[src/rtl/prog_truth_table.sv]
// Reprogrammable N-input / M-output truth-table evaluator with a valid/ready eval path
// and a serial, MSB-first table loader that swaps the active table atomically on the last bit.
module prog_truth_table #(
    parameter int N_IN  = 3,
    parameter int N_OUT = 1,
    parameter logic [N_OUT*(1<<N_IN)-1:0] RULE = 8'h54,
    parameter int CNT_W = 16
) (
    input  logic              clk,
    input  logic              reset,
    input  logic [N_IN-1:0]   in_bits,
    input  logic              in_valid,
    output logic              in_ready,
    output logic [N_OUT-1:0]  out_bits,
    output logic              out_valid,
    input  logic              out_ready,
    input  logic              cfg_start,
    input  logic              cfg_valid,
    input  logic              cfg_bit,
    output logic              cfg_busy,
    output logic              cfg_done,
    output logic [CNT_W-1:0]  eval_count
);

    localparam int DEPTH = 1 << N_IN;
    localparam int TBL_W = N_OUT * DEPTH;
    localparam int CW    = (TBL_W > 1) ? $clog2(TBL_W) : 1;

    localparam logic [0:0] IDLE = 1'b0;
    localparam logic [0:0] LOAD = 1'b1;

    logic [0:0]       state;
    logic [TBL_W-1:0] tbl;
    logic [TBL_W-1:0] shadow;
    logic [TBL_W-1:0] shadow_next;
    logic [CW-1:0]    cnt;
    logic             accept;
    logic             shift_en;
    logic             last_bit;
    logic [N_IN-1:0]  rev;
    logic [DEPTH-1:0] slice;
    logic [N_OUT-1:0] lookup;

    assign in_ready    = !out_valid || out_ready;
    assign accept      = in_valid && in_ready;
    assign cfg_busy    = (state == LOAD);
    // cfg_start outranks a same-cycle cfg_valid, so that bit is dropped
    assign shift_en    = (state == LOAD) && cfg_valid && !cfg_start;
    assign last_bit    = shift_en && (cnt == CW'(TBL_W - 1));
    assign shadow_next = {shadow[TBL_W-2:0], cfg_bit};

    // Vector 0 selects the slice MSB, so the bit index is the inverted vector
    assign rev = ~in_bits;

    always_comb begin
        lookup = '0;
        slice  = '0;
        for (int k = 0; k < N_OUT; k++) begin
            slice     = tbl[k*DEPTH +: DEPTH];
            lookup[k] = slice[rev];
        end
    end

    always_ff @(posedge clk or posedge reset) begin
        if (reset) begin
            state    <= IDLE;
            cnt      <= '0;
            shadow   <= '0;
            tbl      <= RULE;
            cfg_done <= 1'b0;
        end else begin
            cfg_done <= last_bit;
            if (cfg_start) begin
                state  <= LOAD;
                cnt    <= '0;
                shadow <= '0;
            end else if (shift_en) begin
                shadow <= shadow_next;
                if (last_bit) begin
                    tbl   <= shadow_next;
                    state <= IDLE;
                    cnt   <= '0;
                end else begin
                    cnt <= cnt + 1'b1;
                end
            end
        end
    end

    // Accepts on the commit edge still read the old table
    always_ff @(posedge clk or posedge reset) begin
        if (reset) begin
            out_bits   <= '0;
            out_valid  <= 1'b0;
            eval_count <= '0;
        end else if (accept) begin
            out_bits  <= lookup;
            out_valid <= 1'b1;
            if (eval_count != '1) begin
                eval_count <= eval_count + 1'b1;
            end
        end else if (out_ready) begin
            out_valid <= 1'b0;
        end
    end

endmodule
[config.mk]
export PLATFORM = asap7
export DESIGN_NAME = prog_truth_table
export DESIGN_NICKNAME = d
export VERILOG_FILES = /design/src/rtl/prog_truth_table.sv
export SDC_FILE = /design/constraint.sdc
export NUM_CORES = 1
export LEC_CHECK = 0
export BUFFER_PORTS_ARGS = -buffer_cell BUFx2_ASAP7_75t_R
export CORE_MARGIN = 0.75
export CORE_UTILIZATION = 46
export CORNER = BC
export CTS_CLUSTER_SIZE = 8
export DETAILED_ROUTE_END_ITERATION = 8
export GPL_TIMING_DRIVEN = 0
export PLACE_DENSITY = 0.71
export REMOVE_ABC_BUFFERS = 1
export SETUP_SLACK_MARGIN = 2.0
export SLEW_MARGIN = 20
export SYNTH_ARGS = -nofsm -noshare
export SYNTH_HDL_FRONTEND = slang
export SYNTH_SLANG_ARGS = --single-unit
[constraint.sdc]
# times in ps, capacitances in fF
create_clock -name clk -period 173 [get_ports clk]
set_input_delay 8.65 -clock clk [delete_from_list [all_inputs] [get_ports clk]]
set_output_delay 8.65 -clock clk [all_outputs]
set_load 5 [all_outputs]
==> results_dict.tcl, run 1 <==
set metrics [dict create \
    drv_cap 0 \
    cts_htree_levels 2 \
    synth-seq-area-share_pct 51.4 \
    power_frac_comb_pct 46.1 \
    worstMarginPinSlew_ps 60.0 \
    post-route-period-util_pct 99.3 \
    clock-sinks 38 \
    switching_power_uw 461 \
    drtIter0Drc 22 \
    synthToLayoutAreaGrowth_pct 31.8 \
    grt_pass1_vias 1839 \
    cts_buffers 5 \
    initial_core_util_pct 47.7 \
    place.gp.congestion 0.559 \
    io_pins 31 \
    finalSetupTns_ps 0 \
    final_nets 300 \
    layout-drive-gt1-share_pct 37.1 \
    grt_pass1_wl_um 774 \
    wl_m3_um 257 \
    vias 1980 \
    grt_usage_pct 6.93 \
    vdd_drop_max_mv 6.18 \
    drt-m2-wl_um 159 \
    cts_root_buf "BUFx2" \
    rows 28 \
    clk_pin_slew_worst_paths_ps 27 \
    insertion_delay_ps 39 \
    antenna_cells 0 \
    netlist_instances 188 \
    cts_tree "done" \
    clockBufferDepth 2 \
    cell_internal_pwr_uw 722 \
    hold_viol 0 \
    worst-path-max-fanout 5 \
    ant_nets 0 \
    outcome "finished, final reports clean" \
    grt_max_degree 39 \
    finalMaxSlewViolations 0 \
    wl_um 461 \
    wl_m4_um 29 \
    port_buffers 30 \
    setup_violations 0 \
    post_drt_wl_per_cell_um 1.33 \
    yosys_register_bits 38 \
    worstPathArrival_ps 197 \
    syn_avg_cell_area_um2 0.149 \
    p_per_area_mw_per_mm2 32000 \
    hold_path.class "input port to register" \
    rsz0062_at_grt "yes" \
    hpwl_um 324 \
    p_leak_uw 0.0191 \
    required_ps 198 \
    start_kind "register" \
    dr.pass1.iters 3 \
    die_area_um2 86.6 \
    synthDistinctLibCells 28 \
    end_kind "register" \
    drcViolationCount 0 \
    critPathKind "register to register" \
    clock_power_share_pct 18.5 \
    min_period_ps 172 \
    clock_skew_ps 4.21 \
    grt-ovfl-total 0 \
    vias_per_cell 5.71 \
    relSlewSlack_pct 81.2 \
    syn-cell-area_um2 28.0 \
    die_h_um 9.31 \
    final_util_pct 62.9 \
    pwr-share-seq_pct 35.4 \
    die_w_um 9.31 \
    fillCellCount 331 \
    synth-warning-count 1 \
    core_area_um2 58.8 \
    p_sw_share_pct 38.9 \
    fmax_mhz 5820 \
]
## path summary, 6_finish.rpt
path | startpoint | end | slack [ps] | depth (start not counted)
worst max-delay path | eval_count[15]$_DFFE_PP0P_ | eval_count[5]$_DFFE_PP0P_ | 1 | 4
worst min-delay path | cfg_bit | slice[0]$_DFFE_PP0P_ | 7 | 4
worst max register to register | eval_count[15]$_DFFE_PP0P_ | eval_count[5]$_DFFE_PP0P_ | 1 | 4
worst min register to register | shadow[5]$_DFFE_PP0P_ | slice[6]$_DFFE_PP1P_ | 41 | 1
max in group asynchronous | reset | slice[2]$_DFFE_PP1P_ | 114 | 6
min in group asynchronous | reset | cnt[2]$_DFFE_PP0P_ | 8 | 5
## cells in the mapped netlist
cell type / count / share of area [%]
AND2x2: 5 / 1.6
AND2x4: 1 / 0.52
AND3x1: 4 / 1.2
AND3x2: 2 / 0.73
AND4x1: 3 / 1.1
AO21x1: 5 / 1.6
AO21x2: 1 / 0.36
AO31x2: 1 / 0.83
AOI21x1: 5 / 2.1
BUFx2: 2 / 0.52
BUFx3: 1 / 0.31
BUFx6f: 1 / 0.52
DFFASRHQNx1: 38 / 51
INVx1: 38 / 5.9
NAND2x1: 17 / 5.3
NOR2x1: 9 / 2.8
OA211x2: 11 / 4.6
OA21x2: 8 / 2.9
OAI21x1: 1 / 0.42
OR2x2: 2 / 0.62
OR3x1: 7 / 2.2
OR4x1: 8 / 2.9
OR4x2: 3 / 1.2
OR5x1: 2 / 0.83
TIEHIx1: 1 / 0.16
XNOR2x1: 10 / 6.2
XNOR2x2: 1 / 0.57
XOR2x2: 1 / 0.57
## final cells by class
| type | count | area [um2] | area share, % |
|---|---|---|---|
| clock buffers | 7 | 0.773 | 2.09 |
| clock inverters | 1 | 0.0875 | 0.237 |
| inverters | 38 | 1.66 | 4.50 |
| multi-input cells | 108 | 11.7 | 31.6 |
| flip-flops and latches | 38 | 14.4 | 39.0 |
| well taps | 56 | 1.63 | 4.42 |
| tie cells | 38 | 1.66 | 4.50 |
| repair buffers | 61 | 5.04 | 13.6 |
## repair_timing
action / in CTS / in global routing
gates resized for setup: 2 / 1
gates cloned: 0 / 1
endpoints found under the setup margin: 24 / 14
pin swaps: 5 / 7
setup buffers: 16 / 1
endpoints found under the hold margin: 8 / 8
hold buffers: 8 / 4
## power by group through the flow
| stage | clock network, uW | registers [uW] | logic, uW |
|---|---|---|---|
| 3_5_place_dp | 0 | 477 | 405 |
| 4_1_cts | 222 | 419 | 537 |
| 3_3_place_gp | 0 | 476 | 402 |
| 6_report | 219 | 419 | 545 |
| 2_1_floorplan | 0 | 464 | 317 |
| 5_1_grt | 232 | 423 | 568 |
## worst max-delay path, cell delays in order (launching register included)
cell and delay (ps):
DFFASRHQNx1 52, OR4x1 35, OR4x2 40, AND3x2 20
XNOR2x1 9
## logic make-up (layout without fill, tap and decap cells)
family,Yosys count,count (layout),synth area share [%]
AO/OA/AOI/OAI,32,32,12.7
other,1,38,0.156
flip-flops,38,38,51.4
XOR/XNOR,12,12,7.38
buffers and inverters,42,107,7.28
AND/OR/NAND/NOR,63,64,21.1
## layer usage
| metal | track usage (%) | share of wire, % | vias to the layer above |
|---|---|---|---|
| M7 | 0 | 0 | - |
| M6 | 0 | 0 | 0 |
| M5 | 2.16 | 3.0 | 0 |
| M4 | 2.53 | 6.3 | 23 |
| M3 | 15.6 | 56 | 91 |
| M2 | 13.2 | 34 | 1101 |
| M1 | - | - | 765 |
## cells in the final DEF, fill, tap and decap left out
master and count:
BUFx2 47, OA211x2 11, NAND2x1 17, AOI21x1 5, AND4x1 3, BUFx12 2, AO31x2 1, AO21x1 5
OR4x2 4, BUFx10 1, NOR2x1 9, AND3x1 3, AND2x4 1, DFFASRHQNx1 38, INVx1 38, OA21x2 8
OR4x1 8, AO21x2 1, OR2x2 2, BUFx3 16, XOR2x2 1, OR5x2 1, AND2x2 5, BUFx6f 1
OR5x1 1, TIEHIx1 38, XNOR2x2 1, BUFx8 1, INVx4 1, OAI21x1 1, OR3x1 7, AND3x2 3
XNOR2x1 10
## through the flow
| stage | total power [uW] | worst slack [ps] | hold WS [ps] | instance area, um2 | std cells |
|---|---|---|---|---|---|
| 6_report | 1180 | 1.24 | 6.83 | 37.0 | 347 |
| 5_1_grt | 1220 | -1.01 | 3.76 | 37.0 | 347 |
| 4_1_cts | 1180 | -1.46 | 0.581 | 36.0 | 339 |
| 3_5_place_dp | 882 | -20.1 | 25.3 | 33.1 | 307 |
| 3_3_place_gp | 878 | -19.5 | 24.9 | 33.1 | 307 |
| 2_1_floorplan | 781 | -8.89 | 8.54 | 29.3 | 221 |
## sequential cells by signal, indices dropped and copies added, names as in the netlist
name / flops
cfg_busy: 1
cfg_done: 1
cnt: 3
eval_count: 16
out_bits: 1
out_valid: 1
shadow: 7
slice: 8
No activity file was read; power rests on OpenSTA's default activity.
==> run 2: changes to the inputs <==
--- a/config.mk
+++ b/config.mk
@@ -7,12 +7,12 @@
 export LEC_CHECK = 0
 export BUFFER_PORTS_ARGS = -buffer_cell BUFx2_ASAP7_75t_R
 export CORE_MARGIN = 0.75
-export CORE_UTILIZATION = 46
+export CORE_UTILIZATION = 52
 export CORNER = BC
 export CTS_CLUSTER_SIZE = 8
 export DETAILED_ROUTE_END_ITERATION = 8
 export GPL_TIMING_DRIVEN = 0
-export PLACE_DENSITY = 0.71
+export PLACE_DENSITY = 0.79
 export REMOVE_ABC_BUFFERS = 1
 export SETUP_SLACK_MARGIN = 2.0
 export SLEW_MARGIN = 20
==> results_dict.tcl, run 2 (synthesized netlist as in run 1, its figures left out) <==
set metrics [dict create \
    crit_start "eval_count[0]$_DFFE_PP0P_" \
    post_drt_wl_per_cell_um 1.48 \
    holdPathEnd "cfg_busy$_DFFE_PP0P_" \
    drtIter0Drc 23 \
    fillCellCount 255 \
    rr_worst_depth 5 \
    antenna_cells 0 \
    grt_usage_pct 8.84 \
    initial_core_util_pct 54.8 \
    drcViolationCount 0 \
    finalMaxSlewViolations 0 \
    layout_commonest_cell "BUFx2" \
    r2r-start "eval_count[0]$_DFFE_PP0P_" \
    hold_viol 0 \
    worst-path-max-fanout 5 \
    min_period_ps 175 \
    dp_slack_ps -18.1 \
    p_leak_uw 0.0191 \
    grt_pass1_wl_um 868 \
    layout-drive-gt1-share_pct 37.2 \
    rows 26 \
    hpwl_um 325 \
    cts_buffers 5 \
    drv_cap 0 \
    r2r_end "eval_count[8]$_DFFE_PP0P_" \
    core_area_um2 51.2 \
    min_from "cfg_start" \
    fmax_mhz 5710 \
    grt_max_degree 39 \
    cts_htree_levels 2 \
    end_kind "register" \
    cts_root_buf "BUFx2" \
    setup_violations 4 \
    min_path_cells 4 \
    grt-ovfl-total 0 \
    wl_um 511 \
    place.gp.congestion 0.538 \
    required_ps 198 \
    hold_path.class "input port to register" \
    largest_register_ffs 16 \
    mostFrequentLayoutCells "BUFx2 (47), INVx1 (38), DFFASRHQNx1 (38), TIEHIx1 (38), BUFx3 (20)" \
    start_kind "register" \
    finalSetupTns_ps -5.20 \
    synthToLayoutAreaGrowth_pct 31.1 \
    critPathKind "register to register" \
    clock_skew_ps 3.35 \
    violations "negative setup slack" \
    hold_ws_ps 8.06 \
    vias 2042 \
    regMostFlops "eval_count" \
    die_h_um 8.84 \
    clk_pin_slew_worst_paths_ps 24 \
    clockBufferDepth 2 \
    worstMarginPinSlew_ps 83.8 \
    outcome "finished, violations left" \
    io_pins 31 \
    port_buffers 30 \
    vias_per_cell 5.92 \
    layout_setup_ws_ps -2.13 \
    ant_nets 0 \
    dr.pass1.iters 3 \
    clock-sinks 38 \
    relSlewSlack_pct 73.8 \
    rsz0062_at_grt "yes" \
    insertion_delay_ps 38 \
    vdd_drop_max_mv 5.80 \
    worstPathArrival_ps 200 \
    die_w_um 8.84 \
    post-route-period-util_pct 101 \
    p_per_area_mw_per_mm2 31100 \
    final_nets 304 \
    rrSetupSlack_ps -2 \
    cts_tree "done" \
    die_area_um2 78.2 \
    grt_pass1_vias 1878 \
]
==> run 2: final cells by class <==
class | instances | area, um2 | share of cell area [%]
Multi-Input combinational cell | 109 | 11.8 | 32.1
Tie cell | 38 | 1.66 | 4.52
Timing Repair Buffer | 64 | 5.16 | 14.0
Tap cell | 52 | 1.52 | 4.13
Inverter | 38 | 1.66 | 4.52
Sequential cell | 38 | 14.4 | 39.2
Clock buffer | 6 | 0.539 | 1.47
==> run 2: worst max-delay path by stage <==
stage                            endpoint  slack [ps]  depth (start not counted)
2_1_floorplan   eval_count[5]$_DFFE_PP0P_          -9                          4
3_3_place_gp    eval_count[3]$_DFFE_PP0P_         -18                          4
3_5_place_dp    eval_count[2]$_DFFE_PP0P_         -18                          4
4_1_cts        eval_count[14]$_DFFE_PP0P_        -0.4                          4
5_1_grt         eval_count[8]$_DFFE_PP0P_          -6                          5
6_report        eval_count[8]$_DFFE_PP0P_          -2                          5
==> run 2: timing repair <==
item | in CTS | in global routing
gates cloned | 2 | 0
setup buffers | 16 | 4
hold buffers | 7 | 5
setup endpoints to repair | 24 | 16
endpoints found under the hold margin | 8 | 15
pin swaps | 9 | 10
gates resized for setup | 2 | 1
==> run 2: per-layer routing <==
metal  track usage (%)  vias to the layer above  routed length (um)
M7                   0                        -                   0
M6                   0                        0                   0
M5                2.85                        0                  11
M2                19.6                     1105                 176
M1                   -                      775                   -
M4                2.34                       22                  53
M3                18.2                      140                 269
==> run 2: critical path, stage by stage (launching register included) <==
cell	delay (ps)
DFFASRHQNx1	49
OR4x1	38
OR3x1	30
BUFx3	16
NOR2x1	7
XNOR2x2	21
==> run 2: where the power goes <==
group | internal, uW | switching, uW | total (uW)
registers | 373 | 46.1 | 419
logic | 246 | 312 | 557
clock network | 65.2 | 101 | 166
total | 684 | 458 | 1140
==> run 2: per-stage QoR <==
step	cell area [um2]	cells	util [%]	total power, uW
global placement	33.0	303	64.4	877
global route	36.8	345	71.8	1180
CTS	35.7	334	69.7	1120
finish	36.8	345	71.8	1140
detailed placement	33.0	303	64.4	883
floorplan	29.3	221	-	781
==> run 3: changes to the inputs <==
--- a/config.mk
+++ b/config.mk
@@ -5,9 +5,10 @@
 export SDC_FILE = /design/constraint.sdc
 export NUM_CORES = 1
 export LEC_CHECK = 0
+export ABC_AREA = 1
 export BUFFER_PORTS_ARGS = -buffer_cell BUFx2_ASAP7_75t_R
 export CORE_MARGIN = 0.75
-export CORE_UTILIZATION = 52
+export CORE_UTILIZATION = 53
 export CORNER = BC
 export CTS_CLUSTER_SIZE = 8
 export DETAILED_ROUTE_END_ITERATION = 8
==> constraint.sdc (replaced) <==
# times in ps, capacitances in fF
create_clock -name clk -period 150 [get_ports clk]
set_input_delay 7.5 -clock clk [delete_from_list [all_inputs] [get_ports clk]]
set_output_delay 7.5 -clock clk [all_outputs]
set_load 5 [all_outputs]
==> results_dict.tcl, run 3 <==
set metrics [dict create \
    cts_root_buf "BUFx2" \
    clock_power_share_pct 14.7 \
    worstPathArrival_ps 206 \
    ant_nets 0 \
    io_pins 31 \
    die_h_um 9.33 \
    synth_area_leaders "DFFASRHQNx1 (44%), NAND2x1 (13%), NOR2x1 (7.0%)" \
    vias_per_cell 5.47 \
    regMostFlops "eval_count" \
    synthDistinctLibCells 24 \
    cts_buffers 5 \
    synth-seq-area-share_pct 44.4 \
    grt_usage_pct 8.47 \
    path_buf_inv 1 \
    synth_top_area_share_pct 44.4 \
    die_w_um 9.33 \
    fillCellCount 303 \
    layout-drive-gt1-share_pct 40.4 \
    cp_top_family "simple AND/OR/NAND/NOR gates" \
    p_per_area_mw_per_mm2 30200 \
    port_buffers 30 \
    hold_path.class "input port to register" \
    layout_setup_ws_ps -28.1 \
    violations "negative setup slack" \
    clk_pin_slew_worst_paths_ps 29 \
    clock-sinks 38 \
    final_nets 385 \
    finalMaxSlewViolations 0 \
    worst-path-max-fanout 3 \
    cell_internal_pwr_uw 772 \
    largest_register_ffs 16 \
    critPathSlowestCell "DFFASRHQNx1" \
    netlist_instances 239 \
    grt-ovfl-total 0 \
    post-route-period-util_pct 119 \
    hpwl_um 384 \
    end_kind "register" \
    layout_commonest_cell "BUFx3" \
    required_ps 178 \
    pwr-share-seq_pct 29.5 \
    grt_max_degree 39 \
    cp_common_cell "NAND2x1" \
    antenna_cells 0 \
    vdd_drop_max_mv 7.15 \
    dr.pass1.iters 3 \
    synth_most_common_cell "NAND2x1" \
    cts_htree_levels 2 \
    yosys_register_bits 38 \
    start_kind "register" \
    switching_power_uw 604 \
    ys.flop_type "DFFASRHQNx1" \
    p_leak_uw 0.0257 \
    insertion_delay_ps 40 \
    yosysTopAreaCell "DFFASRHQNx1" \
    async_reset_ff_share_pct 100 \
    finalNonFillerCells 432 \
    synth-warning-count 1 \
    vias 2361 \
    post_drt_wl_per_cell_um 1.37 \
    worstMarginPinSlew_ps 60.1 \
    drcViolationCount 0 \
    core_area_um2 58.8 \
    clock_skew_ps 4.10 \
    path_cells "BUFx3 > NOR3x1 > NAND2x1 > NOR2x1 > NAND2x1 > XOR2x2" \
    clockBufferDepth 2 \
    fmax_mhz 5620 \
    initial_core_util_pct 55.2 \
    grt_pass1_vias 2267 \
    p_sw_share_pct 43.9 \
    syn-cell-area_um2 32.5 \
    syn_avg_cell_area_um2 0.136 \
    power_frac_comb_pct 55.8 \
    setup_violations 23 \
    relSlewSlack_pct 81.2 \
    max_stage_delay_ps 55 \
    critPathKind "register to register" \
    grt_pass1_wl_um 959 \
    place_inst 359 \
    die_area_um2 87.0 \
    outcome "finished, violations left" \
    drv_cap 0 \
    wl_um 593 \
    mostFrequentLayoutCells "BUFx3 (50), NAND2x1 (40), DFFASRHQNx1 (38), TIEHIx1 (38), BUFx2 (38)" \
    synthToLayoutAreaGrowth_pct 40.4 \
    place.gp.congestion 0.555 \
    min_period_ps 178 \
    rows 28 \
    ys_top_cells_by_count "NAND2x1 (47), INVx1 (44), DFFASRHQNx1 (38)" \
    hold_ws_ps 3.81 \
    cts_tree "done" \
    rsz0062_at_grt "yes" \
    hold_viol 0 \
    drtIter0Drc 24 \
]
-- run 3: cell count changes after synthesis, moves of 4 or more --
| cell | before | now |
|---|---|---|
| NOR2x2 | 0 | 4 |
| OR4x1 | 8 | 2 |
| OAI21x1 | 1 | 19 |
| OA211x2 | 11 | 0 |
| NAND2x1 | 17 | 47 |
| XNOR2x1 | 10 | 0 |
| OA21x2 | 8 | 3 |
| AO22x1 | 0 | 7 |
| XOR2x2 | 1 | 9 |
| OR3x1 | 7 | 2 |
| NOR2x1 | 9 | 26 |
| INVx1 | 38 | 44 |
-- run 3: worst register-to-register path, stage by stage, from the launching register on --
cell         delay, ps
DFFASRHQNx1         55
BUFx3               19
NOR3x1              19
NAND2x1             17
NOR2x1              18
NAND2x1             13
XOR2x2              26
-- run 3: area by class of cell --
type | count | area [um2] | share of cell area (%)
Tap cell | 56 | 1.63 | 3.58
Timing Repair Buffer | 94 | 8.50 | 18.7
Multi-Input combinational cell | 150 | 16.3 | 35.7
Clock buffer | 5 | 0.365 | 0.800
Sequential cell | 38 | 14.4 | 31.6
Tie cell | 38 | 1.66 | 3.65
Inverter | 48 | 2.49 | 5.47
Clock inverter | 3 | 0.248 | 0.544
-- run 3: per-stage QoR --
step           util, %  setup WS (ps)  total power (uW)  cell area (um2)  TNS [ps]
6_report          77.5          -28.1              1380             45.6      -388
5_1_grt           77.5          -32.1              1420             45.6      -530
4_1_cts           72.3          -28.8              1250             42.5      -404
3_5_place_dp      64.1          -52.3               934             37.7      -974
3_3_place_gp      64.1          -51.6               929             37.7      -938
2_1_floorplan        -          -47.2               831             33.9      -758
-- run 3: cells by family (layout without fill, tap and decap cells) --
group | Yosys count | in the layout | share of synthesized area (%)
AO/OA/AOI/OAI | 43 | 43 | 15.0
flip-flops | 38 | 38 | 44.4
other | 1 | 38 | 0.135
XOR/XNOR | 9 | 9 | 4.45
AND/OR/NAND/NOR | 97 | 98 | 28.4
buffers and inverters | 51 | 150 | 7.68
-- run 3: power by group through the flow --
| stage | registers, uW | clock network, uW | logic, uW |
|---|---|---|---|
| after floorplan | 441 | 0 | 391 |
| after global placement | 449 | 0 | 480 |
| after detailed placement | 450 | 0 | 484 |
| after CTS | 409 | 203 | 633 |
| after global routing | 410 | 215 | 796 |
| final | 406 | 202 | 767 |
-- run 3: path summary, 6_finish.rpt --
check	endpoint	start	cells after the start	slack, ps
min in group asynchronous	eval_count[5]$_DFFE_PP0P_	reset	5	7
setup / recovery	eval_count[5]$_DFFE_PP0P_	eval_count[2]$_DFFE_PP0P_	6	-28
hold reg to reg	eval_count[15]$_DFFE_PP0P_	eval_count[15]$_DFFE_PP0P_	1	41
hold / removal	out_bits$_DFFE_PP0P_	in_bits[2]	6	4
setup reg to reg	eval_count[5]$_DFFE_PP0P_	eval_count[2]$_DFFE_PP0P_	6	-28
max in group asynchronous	slice[2]$_DFFE_PP1P_	reset	6	97
-- run 3: layer usage --
metal	GRT usage (%)	part of all wire [%]	routed length, um
M3	19.1	55	326
M5	1.97	2.5	15
M2	17.2	35	207
M6	0	0	0
M7	0	0	0
M4	2.67	7.4	44
-- run 3: repair_timing --
action,CTS,global route
gates cloned,1,0
endpoints found under the hold margin,6,8
pin swaps,26,17
endpoints found under the setup margin,30,36
setup buffers,29,17
hold buffers,14,3
gates resized for setup,14,34
